<file path="config.mk">
export PLATFORM = asap7
export DESIGN_NAME = instr_encoder
export DESIGN_NICKNAME = d
export VERILOG_FILES = /design/src/rtl/instr_encoder.sv
export SDC_FILE = /design/constraint.sdc
export NUM_CORES = 1
export LEC_CHECK = 0
export BUFFER_PORTS_ARGS = -buffer_cell BUFx3_ASAP7_75t_R
export CAP_MARGIN = 20
export CORE_MARGIN = 1
export CORE_UTILIZATION = 50
export CORNER = TC
export DETAILED_ROUTE_END_ITERATION = 6
export HOLD_SLACK_MARGIN = 5.0
export PLACE_DENSITY = 0.9
export SYNTH_ARGS = -nofsm -noshare
export SYNTH_HDL_FRONTEND = slang
export SYNTH_SLANG_ARGS = --single-unit
</file>
<file path="constraint.sdc">
# times in ps, capacitances in fF
create_clock -name clk -period 390 [get_ports clk]
set_clock_uncertainty 20 [all_clocks]
set_input_delay 19.5 -clock clk [delete_from_list [all_inputs] [get_ports clk]]
set_output_delay 19.5 -clock clk [all_outputs]
set_load 3 [all_outputs]
</file>
<file path="src/rtl/instr_encoder.sv">
// instr_encoder: packs decoded RV32I fields (opcode, registers, funct3/7,
// signed immediate) into 32-bit instruction words and streams them into
// instruction memory at consecutive word addresses. A start/done FSM
// brackets each program load; input and output sides are valid/ready.
//
// Handshake semantics (both sides): a transfer happens on a rising clock
// edge where valid && ready are both high. A producer holding valid keeps
// its payload stable until that edge; ready may depend combinationally on
// the consumer's own state, but valid never depends on ready.
module instr_encoder #(
  parameter int unsigned         WIDTH     = 32,
  parameter int unsigned         ADDR_W    = 32,
  parameter logic [ADDR_W-1:0]   BASE_ADDR = '0
) (
  input  logic              clk,
  input  logic              rst,
  input  logic              start,
  input  logic              in_valid,
  output logic              in_ready,
  input  logic [6:0]        in_opcode,
  input  logic [4:0]        in_rd,
  input  logic [4:0]        in_rs1,
  input  logic [4:0]        in_rs2,
  input  logic [2:0]        in_funct3,
  input  logic [6:0]        in_funct7,
  input  logic [WIDTH-1:0]  in_imm,
  input  logic              in_last,
  output logic              wr_valid,
  input  logic              wr_ready,
  output logic [ADDR_W-1:0] wr_addr,
  output logic [WIDTH-1:0]  wr_data,
  output logic              busy,
  output logic              done,
  output logic              err,
  output logic [15:0]       wr_count,
  output logic [1:0]        state_dbg
);

  // Load sequencing states; exported on state_dbg for observation.
  typedef enum logic [1:0] {
    S_IDLE  = 2'd0,
    S_RUN   = 2'd1,
    S_FLUSH = 2'd2,
    S_DONE  = 2'd3
  } state_t;

  // Supported major opcodes.
  localparam logic [6:0] OP_ITYPE = 7'b0010011;
  localparam logic [6:0] OP_LOAD  = 7'b0000011;
  localparam logic [6:0] OP_STYPE = 7'b0100011;
  localparam logic [6:0] OP_RTYPE = 7'b0110011;
  localparam logic [6:0] OP_BTYPE = 7'b1100011;

  // Immediate ranges representable by the 12-bit and 13-bit (branch) fields.
  localparam logic signed [WIDTH-1:0] IMM12_MIN = WIDTH'(-2048);
  localparam logic signed [WIDTH-1:0] IMM12_MAX = WIDTH'(2047);
  localparam logic signed [WIDTH-1:0] IMMB_MIN  = WIDTH'(-4096);
  localparam logic signed [WIDTH-1:0] IMMB_MAX  = WIDTH'(4094);

  state_t state, state_next;

  logic                    accept;
  logic                    wr_fire;
  logic                    start_go;
  logic signed [WIDTH-1:0] imm_s;
  logic                    imm_fits12;
  logic                    imm_fits_b;
  logic [31:0]             enc_word;
  logic                    enc_legal;

  assign imm_s    = in_imm;
  assign accept   = in_valid && in_ready;
  assign wr_fire  = wr_valid && wr_ready;
  assign start_go = (state == S_IDLE) && start;

  // Range checks on the full-width signed immediate (upper bits matter:
  // a value that only fits after truncation is out of range).
  assign imm_fits12 = (imm_s >= IMM12_MIN) && (imm_s <= IMM12_MAX);
  assign imm_fits_b = (imm_s >= IMMB_MIN) && (imm_s <= IMMB_MAX) && !in_imm[0];

  // Field packing and legality per opcode format.
  always_comb begin
    enc_word  = 32'd0;
    enc_legal = 1'b0;
    case (in_opcode)
      OP_ITYPE, OP_LOAD: begin
        enc_word  = {in_imm[11:0], in_rs1, in_funct3, in_rd, in_opcode};
        enc_legal = imm_fits12;
      end
      OP_STYPE: begin
        enc_word  = {in_imm[11:5], in_rs2, in_rs1, in_funct3, in_imm[4:0], in_opcode};
        enc_legal = imm_fits12;
      end
      OP_RTYPE: begin
        enc_word  = {in_funct7, in_rs2, in_rs1, in_funct3, in_rd, in_opcode};
        enc_legal = 1'b1;
      end
      OP_BTYPE: begin
        enc_word  = {in_imm[12], in_imm[10:5], in_rs2, in_rs1, in_funct3,
                     in_imm[4:1], in_imm[11], in_opcode};
        enc_legal = imm_fits_b;
      end
      default: begin
        enc_word  = 32'd0;
        enc_legal = 1'b0;
      end
    endcase
  end

  // FSM state register.
  always_ff @(posedge clk or posedge rst) begin
    if (rst) begin
      state <= S_IDLE;
    end else begin
      state <= state_next;
    end
  end

  // FSM next-state logic.
  always_comb begin
    state_next = state;
    case (state)
      S_IDLE: begin
        if (start) state_next = S_RUN;
      end
      S_RUN: begin
        // The final bundle ends input acceptance even if it was dropped.
        if (accept && in_last) state_next = S_FLUSH;
      end
      S_FLUSH: begin
        // Leave once the output register is empty or empties this cycle.
        if (!wr_valid || wr_ready) state_next = S_DONE;
      end
      S_DONE: begin
        state_next = S_IDLE;
      end
      default: begin
        state_next = S_IDLE;
      end
    endcase
  end

  // FSM outputs: input-side ready and status flags.
  always_comb begin
    in_ready  = 1'b0;
    busy      = 1'b1;
    done      = 1'b0;
    state_dbg = state;
    case (state)
      S_IDLE: begin
        busy = 1'b0;
      end
      S_RUN: begin
        // Room exists when the output register is empty or draining now.
        in_ready = !wr_valid || wr_ready;
      end
      S_FLUSH: begin
        in_ready = 1'b0;
      end
      S_DONE: begin
        done = 1'b1;
      end
      default: begin
        busy = 1'b0;
      end
    endcase
  end

  // Output register: a legal accept loads a new word; a drain with no
  // replacement empties it. Drain and load in one cycle keep it full.
  always_ff @(posedge clk or posedge rst) begin
    if (rst) begin
      wr_valid <= 1'b0;
      wr_data  <= '0;
    end else if (accept && enc_legal) begin
      wr_valid <= 1'b1;
      wr_data  <= WIDTH'(enc_word);
    end else if (wr_fire) begin
      wr_valid <= 1'b0;
    end
  end

  // Write address and count track completed writes only, so the address
  // shown with a word is the one it is written to.
  always_ff @(posedge clk or posedge rst) begin
    if (rst) begin
      wr_addr  <= BASE_ADDR;
      wr_count <= 16'd0;
    end else if (start_go) begin
      wr_addr  <= BASE_ADDR;
      wr_count <= 16'd0;
    end else if (wr_fire) begin
      wr_addr  <= wr_addr + ADDR_W'(4);
      wr_count <= wr_count + 16'd1;
    end
  end

  // Sticky error flag: set by any dropped bundle, cleared at load start.
  always_ff @(posedge clk or posedge rst) begin
    if (rst) begin
      err <= 1'b0;
    end else if (start_go) begin
      err <= 1'b0;
    end else if (accept && !enc_legal) begin
      err <= 1'b1;
    end
  end

endmodule

</file>
# Yosys cells after proc, flatten, opt, wreduce, memory -nomap -nowiden
# Index checks and enable logic that the tools add are counted.
totals:
  reg_bits: 84
  wordCells: 60
  output_inout_bits: 87
op_classes:
  n_lt_le_gt_ge: 4
  addsub: 2
  n_reduce_logical: 20
  mux: 17
  n_eq_ne: 11
op_table:
  columns: ["op", "n"]
  rows:
  - ["case mux 32 bit (4 select lines)", 1]
  - ["2-to-1 mux 32 bit", 2]
  - ["adder 32 x 3 -> 32 bit (second input constant)", 1]
  - ["greater-or-equal comparator 32 x 12 -> 1 bit (second input constant)", 1]
  - ["greater-or-equal comparator 32 x 13 -> 1 bit (second input constant)", 1]
  - ["less-or-equal comparator 32 x 12 -> 1 bit (second input constant)", 1]
  - ["less-or-equal comparator 32 x 13 -> 1 bit (second input constant)", 1]
  - ["2-to-1 mux 16 bit", 2]
  - ["adder 16 x 1 -> 16 bit (second input constant)", 1]
  - ["equality test 7 x 6 -> 1 bit (second input constant)", 2]
  - ["logical AND 1 bit", 9]
  - ["case mux 2 bit (4 select lines)", 1]
  - ["equality test 7 x 2 -> 1 bit (second input constant)", 1]
  - ["equality test 7 x 5 -> 1 bit (second input constant)", 1]
  - ["equality test 7 bit (second input constant)", 1]
  - ["2-to-1 mux 1 bit", 7]
  - ["2-to-1 mux 2 bit", 3]
  - ["inequality test 2 bit (second input constant)", 3]
  - ["nonzero test 2 bit", 3]
  - ["equality test 2 bit (second input constant)", 2]
  - ["logical NOT 1 bit", 3]
  - ["case mux 1 bit (3 select lines)", 1]
  - ["AND reduction 3 bit", 1]
  - ["OR reduction 3 bit", 1]
  - ["4 further kinds", 4]

# Longest topological paths before layout
# Gate-level depths: netlist of the first run.
depth:
  depth_word: 8
  mapped_depth: 9

# Worst setup path after synthesis of the first run
# No wires, ideal clock.
synth_timing:
  path_kind: "reg2reg"
  start: "register wr_count[7]"
  end: "register wr_count[15]"
  t_required_ps: 351.5
  arrival_time_ps: 299.4
  stages_incl_launch_ff: 7
  slack_ps: 52.1
  path_cell_list: "DFFASRHQNx1 OR4x1 OR5x1 OR4x1 OR4x1 XNOR2x1 AND2x4"
synth_between:
  elab_chain_cells: 3
synth_rtl:
  columns: ["element", "line_no", "rtl"]
  rows:
  - ["start, declared", "35", "output logic [15:0] wr_count,"]
  - ["start signal, assigned", "194", "wr_count <= wr_count + 16'd1;"]
  - ["adder 16 x 1 -> 16 bit", "194", null]
  - ["2-to-1 mux 16 bit", "192", "end else if (wr_fire) begin"]
  - ["2-to-1 mux 16 bit", "189", "end else if (start_go) begin"]
# No other way between the ends. The select of a mux whose other input is x is not followed.
# A chain may end at the register's enable or synchronous reset.

# Worst setup path after layout of the first run
layout_timing:
  start: "register state[0] (netlist: state_dbg[0])"
  end: "register wr_data[9]"
layout_between:
  elab_chain_cells: 4
layout_rtl:
  columns: ["element", "line_no", "rtl"]
  rows:
  - ["start, declared", "60", "state_t state, state_next;"]
  - ["start signal, assigned", "115", "state <= state_next;"]
  - ["equality test 2 x 1 -> 1 bit", "149", "case (state)"]
  - ["2-to-1 mux 1 bit", "149", null]
  - ["logical AND 1 bit", "72", "assign accept = in_valid && in_ready;"]
  - ["logical AND 1 bit", "175", "end else if (accept && enc_legal) begin"]
  - ["end signal, assigned", "177", "wr_data <= WIDTH'(enc_word);"]
  - ["end, declared", "31", "output logic [WIDTH-1:0] wr_data,"]
# No other way between the ends.

==> results by group, run 1 <==
Power and ir drop
  • Leak Pwr: 84.5 nW
  • Overall power: 0.000555 W
  • Peak VDD IR: 3800 uV
  • Power per cell area: between 5000 and 6000 nW/um^2

GRT
  • GR Util All Layers: 0.114
  • Congestion Overflow GR: 0
  • Number of global-route vias before repair: 5624
  • Largest net degree at the start of global routing: 50
  • First-pass GRT wire length: 2.64 mm

Route
  • Routed len/inst: roughly 1.8 um
  • Pre-Repair DR Iteration Count: 3
  • Post-route ant nets: 0
  • DRC: 0
  • Post-Route WL: 1.63 mm
  • DRT iter0 DRCs: 112
  • Total vias in the final route: 5720
  • Vias per cell: 6.31

Floorplanning
  • Core area: ~120 um^2
  • FP Rows: 41
  • Chip Height: 13.3 um
  • Die Wd: between 10 and 15 um
  • Io pins: 157
  • Die ar.: 178 um^2
  • Initial Utilization: 0.514

Logic synthesis
  • Top FF cell, synth: DFFASRHQNx1
  • Cells after Synth: 474
  • Fraction of registers with async set/reset: 1.00
  • Register area share after synthesis: 0.466
  • Unique masters post-synth: 32
  • Syn Area/Cell: 0.135 um^2
  • Netlist Area Pre-Place: 64.2 um^2
  • Yosys warning total: 1
  • #FFs+latches synth: 79

Min path
  • Worst min-delay path class: primary input to flop
  • WHS Path Cells: 5

Placement
  • Pre-CTS setup slack: 42.8 ps
  • Detailed Place HPWL: 1.16 mm
  • # port buffers: roughly 150
  • Routability congestion estimate: about 0.56

Cells and area
  • Share of layout cells above drive strength 1: 0.451
  • Commonest non-fill, non-tap cells in the layout: BUFx3, BUFx2, INVx1
  • Area Overhead vs Synth: 44.1%
  • Antenna diodes: 0
  • Most common cell after layout, fill and taps aside: BUFx3
  • NumNets Final: 890
  • Filler instances: 616

CTS
  • H-tree levels: 3
  • CTS resizes: 0
  • Clk Latency, worst-skew pair: 63 ps
  • CTS sink cnt: 79
  • Deepest clock path buffer count: 2
  • Clock tree from TritonCTS: built
  • Clk pin slew, worst setup/hold paths: 24 ps
  • CTS root buf: BUFx4
  • CTS Buf Count: 9

STA
  • Setup-failing EPs final: 0
  • RSZ-0062 raised after global routing: no
  • Final period util: 0.951
  • Fin Setup TNS: 0 ps
  • Slew headroom: 0.577
  • Hold WS: 8.29 ps
  • PnR worst setup slack: 19.3 ps
  • Final Max Tran Viols: 0
  • Final hold vios: 0
  • Tmin final: 371 ps
  • Pin slew with the least headroom to its limit: 135 ps
  • Max Fclk: 2700 MHz

Worst setup path
  • FF-to-FF path depth: 8
  • Crit Path Class: flop to flop
  • CP required: 416 ps
  • Worst Setup End Kind: flop
  • CP Max Fanout: 38
  • CP Launch Type: flop
  • Worst EP arrival: 397 ps

Job
  • Max-cap viol count: 0

Status
  • Outcome: complete, no violations
[metrics by stage]
step	cells	instance area, um^2	utilization
floorplan	555	67.8	-
detailed placement	774	82.4	0.660
global route	906	92.5	0.741
CTS	905	92.5	0.740
finish	906	92.5	0.741
global placement	774	82.4	0.660
[worst paths after layout]
path                         startpoint          end  slack [ps]
max                        state_dbg[0]   wr_data[9]          19
min                           in_rs1[2]  wr_data[17]           8
max reg2reg                state_dbg[0]   wr_data[9]          19
min reg2reg                  wr_data[1]   wr_data[1]          38
max in group asynchronous           rst   wr_data[6]         279
min in group asynchronous           rst   wr_addr[8]          17
[sequential cells by signal, indices dropped and copies added, names as in the netlist]
register,cells
wr_count,16
wr_addr,30
err,1
wr_valid,1
wr_data,29
state_dbg,2
[per-layer routing]
metal,GRT usage,routed length (um)
M7,0,0
M6,0,0
M5,0.0355,61
M4,0.0544,211
M3,0.247,849
M2,0.221,504
[power breakdown]
| group | internal (W) | switching (W) |
|---|---|---|
| clock | 0.0000642 | 0.0000804 |
| sequential | 0.000194 | 0.0000195 |
| combinational | 0.0000986 | 0.0000979 |
[critical path: stages, from the launching register on]
cell and delay [ps]:
DFFASRHQNx1 85, INVx2 22, AND4x2 49, AND4x1 36, AOI221x1 17, BUFx6f 41
NAND2x1 25, OA21x2 26, BUFx2 19
[Yosys cell counts, types with 7 or more instances]
library cell  number  share of area
INVx1             85          0.058
DFFASRHQNx1       79           0.47
NAND2x1           56          0.076
AND3x1            32          0.044
OA21x2            31          0.049
OR3x1             31          0.042
AND2x2            22          0.030
OR4x1             21          0.033
BUFx2             16          0.018
AO32x1            14          0.025
OR2x2             12          0.016
AO21x1            10          0.014
OAI21x1           10          0.018
XNOR2x2            9          0.022
AND4x1             8          0.013
XNOR2x1            7          0.019
[what timing repair did]
item	in CTS	in global routing
endpoints found under the hold margin	65	1
setup buffers	0	0
hold buffers	116	1
setup endpoints to repair	0	0
[cell type report]
class,count,area [um^2],share of cell area
multi-input cells,287,28.8,0.312
repair buffers,274,22.4,0.242
well taps,82,2.39,0.0258
tie cells,83,3.63,0.0392
clock inverters,3,0.219,0.00236
flip-flops and latches,79,29.9,0.324
inverters,86,3.79,0.0410
clock buffers,12,1.34,0.0145
[cells by family after synthesis]
family / share of synthesized area
and+or+nand+nor: 0.280
xor gates and xnor gates: 0.0415
buffers and inverters: 0.0833
AOI/OAI and AO/OA: 0.127
other: 0.00136
DFF: 0.466
No activity file was read; power rests on OpenSTA's default activity.
==> run 2, diff against run 1 <==
- PLACE_DENSITY: 0.9 -> 0.79
- REMOVE_ABC_BUFFERS: unset -> 1
==> run 2 against run 1 <==
Combinational power hardly changed. First-iteration DRC count increased by 6.3%. Critical path depth stayed put. Sequential share of layout area fell by 0.14 points. Final area up 0.43%. Largest power group unchanged. Hold slack worse by 0.62 ps. Utilization rose by 0.32 points.
==> results by group, run 2 (synthesis results as in run 1) <==
Min path
  • WHS Path Cells: 5
  • Hold Startpoint: in_imm[4]
  • Hold endpoint: wr_data[11]
  • Worst min-delay path class: primary input to flop

STA
  • Final Max Tran Viols: 0
  • Setup-failing EPs final: 0
  • PnR worst setup slack: ~22 ps
  • Max Fclk: between 2000 and 3000 MHz
  • Slew headroom: 0.544
  • Fin Setup TNS: 0 ps
  • Final hold vios: 0
  • Final period util: 0.943
  • Tmin final: 368 ps
  • RSZ-0062 raised after global routing: no
  • Hold WS: 7.67 ps
  • Pin slew with the least headroom to its limit: 146 ps

Worst setup path
  • Critical path's largest stage delay: around 86 ps
  • Crit Path Class: flop to flop
  • CP Launch Type: flop
  • CP required: 420 ps
  • Worst Setup End Kind: flop
  • R2R Setup Slk: 22 ps
  • Slowest cell on the critical path: DFFASRHQNx1
  • CP cell instances: INVx2 -> AND4x2 -> AND4x1 -> AOI221x1 -> BUFx3 -> NAND2x1 -> OA21x2 -> BUFx2
  • CP Max Fanout: 20
  • Worst EP arrival: between 300 and 400 ps
  • R2R Path End: wr_data[19]
  • FF-to-FF path depth: 8
  • R2r startpoint: state_dbg[0]

Route
  • Post-route ant nets: 0
  • Pre-Repair DR Iteration Count: 4
  • Post-Route WL: 1.72 mm
  • Vias per cell: 6.47
  • Routed len/inst: 1.89 um
  • DRC: 0
  • DRT iter0 DRCs: approximately 120
  • Total vias in the final route: 5901

Cells and area
  • Non-Filler Instances: 912
  • Commonest non-fill, non-tap cells in the layout: BUFx3, BUFx2, INVx1
  • Most common cell after layout, fill and taps aside: BUFx3
  • Area of the multi-input gates: 28.8 um^2
  • FF/Latch Area: 29.9 um^2
  • Filler instances: 590
  • Max FFs per register: 30
  • Antenna diodes: 0
  • Largest regs: wr_addr x30, wr_data x29, wr_count x16
  • Top reg by flops: wr_addr
  • Share of layout cells above drive strength 1: 0.455
  • Post-route cell area: 92.9 um^2
  • NumNets Final: 895
  • Area Overhead vs Synth: 44.7%

Placement
  • Pre-CTS setup slack: 41.7 ps
  • Routability congestion estimate: between 0.5 and 0.6
  • # port buffers: 152
  • Placed cells: 775
  • Dpl cell area: 82.5 um^2
  • Detailed Place HPWL: 1.12 mm

Status
  • Outcome: complete, no violations

CTS
  • H-tree levels: 3
  • CTS sink cnt: 79
  • Clock tree from TritonCTS: built
  • CTS resizes: 0
  • Postcts setup bufs: 0
  • Deepest clock path buffer count: 2
  • Clk pin slew, worst setup/hold paths: 29 ps
  • Clk Latency, worst-skew pair: between 60 and 70 ps
  • CTS root buf: BUFx4
  • CTS Buf Count: 9

GRT
  • Congestion Overflow GR: 0
  • GR Util All Layers: 0.118
  • Largest net degree at the start of global routing: 80
  • First-pass GRT wire length: 2.72 mm
  • Number of global-route vias before repair: 5756

Floorplanning
  • Initial Utilization: 0.514
  • Core area: 125 um^2
  • Chip Height: around 13 um
  • Io pins: 157
  • FP Rows: 41
  • Die ar.: 178 um^2
  • Die Wd: between 10 and 15 um

Job
  • Max-cap viol count: 0

Power and ir drop
  • Peak VDD IR: 3650 uV
  • Power per cell area: 6060 nW/um^2
  • Leak Pwr: 85.0 nW
run 2: cell types whose count changed in the layout (fill, tap and decap cells not counted), sizes merged:
cell	previous run	this run
BUF	286	289
INV	89	92
run 2: power breakdown:
| part | internal [W] | total, W | switching, W |
|---|---|---|---|
| logic | 0.0000994 | 0.000198 | 0.0000987 |
| clock network | 0.0000580 | 0.000151 | 0.0000929 |
| registers | 0.000194 | 0.000214 | 0.0000199 |
| total | 0.000351 | 0.000563 | 0.000212 |
run 2: how the worst max path moves through the flow:
stage / from / to / slack, ps / cells past startpoint
after floorplan: state_dbg[0] / wr_data[12] / -132 / 6
after CTS: state_dbg[0] / wr_data[23] / 29 / 8
final: state_dbg[0] / wr_data[19] / 22 / 8
after global placement: wr_count[7] / wr_count[15] / 46 / 6
after detailed placement: wr_count[7] / wr_count[15] / 42 / 6
after global routing: state_dbg[0] / wr_data[13] / 16 / 8
run 2: repair_timing:
item | in CTS | in global routing
hold endpoints to repair | 114 | 1
hold buffers | 120 | 1
setup endpoints to repair | 0 | 0
run 2: routing by layer:
layer / up-vias / wire [um] / GRT usage
M1: 2176 / - / -
M2: 3151 / 551 / 0.246
M3: 492 / 861 / 0.247
M4: 82 / 239 / 0.0530
M5: 0 / 67 / 0.0343
M6: 0 / 0 / 0
M7: - / 0 / 0
run 2: worst max-delay path: cells and delay by family, from the launching register on:
kind	cells	cell delay, ps
compound gates	2	43
buf+inv	3	88
flops	1	86
simple gates	3	109
run 2: metrics by stage:
stage / power [W] / utilization
after detailed placement: 0.000385 / 0.660
after global routing: 0.000582 / 0.744
after global placement: 0.000384 / 0.660
after floorplan: 0.000317 / -
after CTS: 0.000558 / 0.743
final: 0.000563 / 0.744
run 2: layout make-up:
cell class	count	area share
clock buffer	10	0.0118
clock inverter	6	0.00580
inverter	86	0.0408
multi-input combinational	287	0.310
sequential	79	0.322
tap	82	0.0257
tie	83	0.0391
timing repair buffer	279	0.244
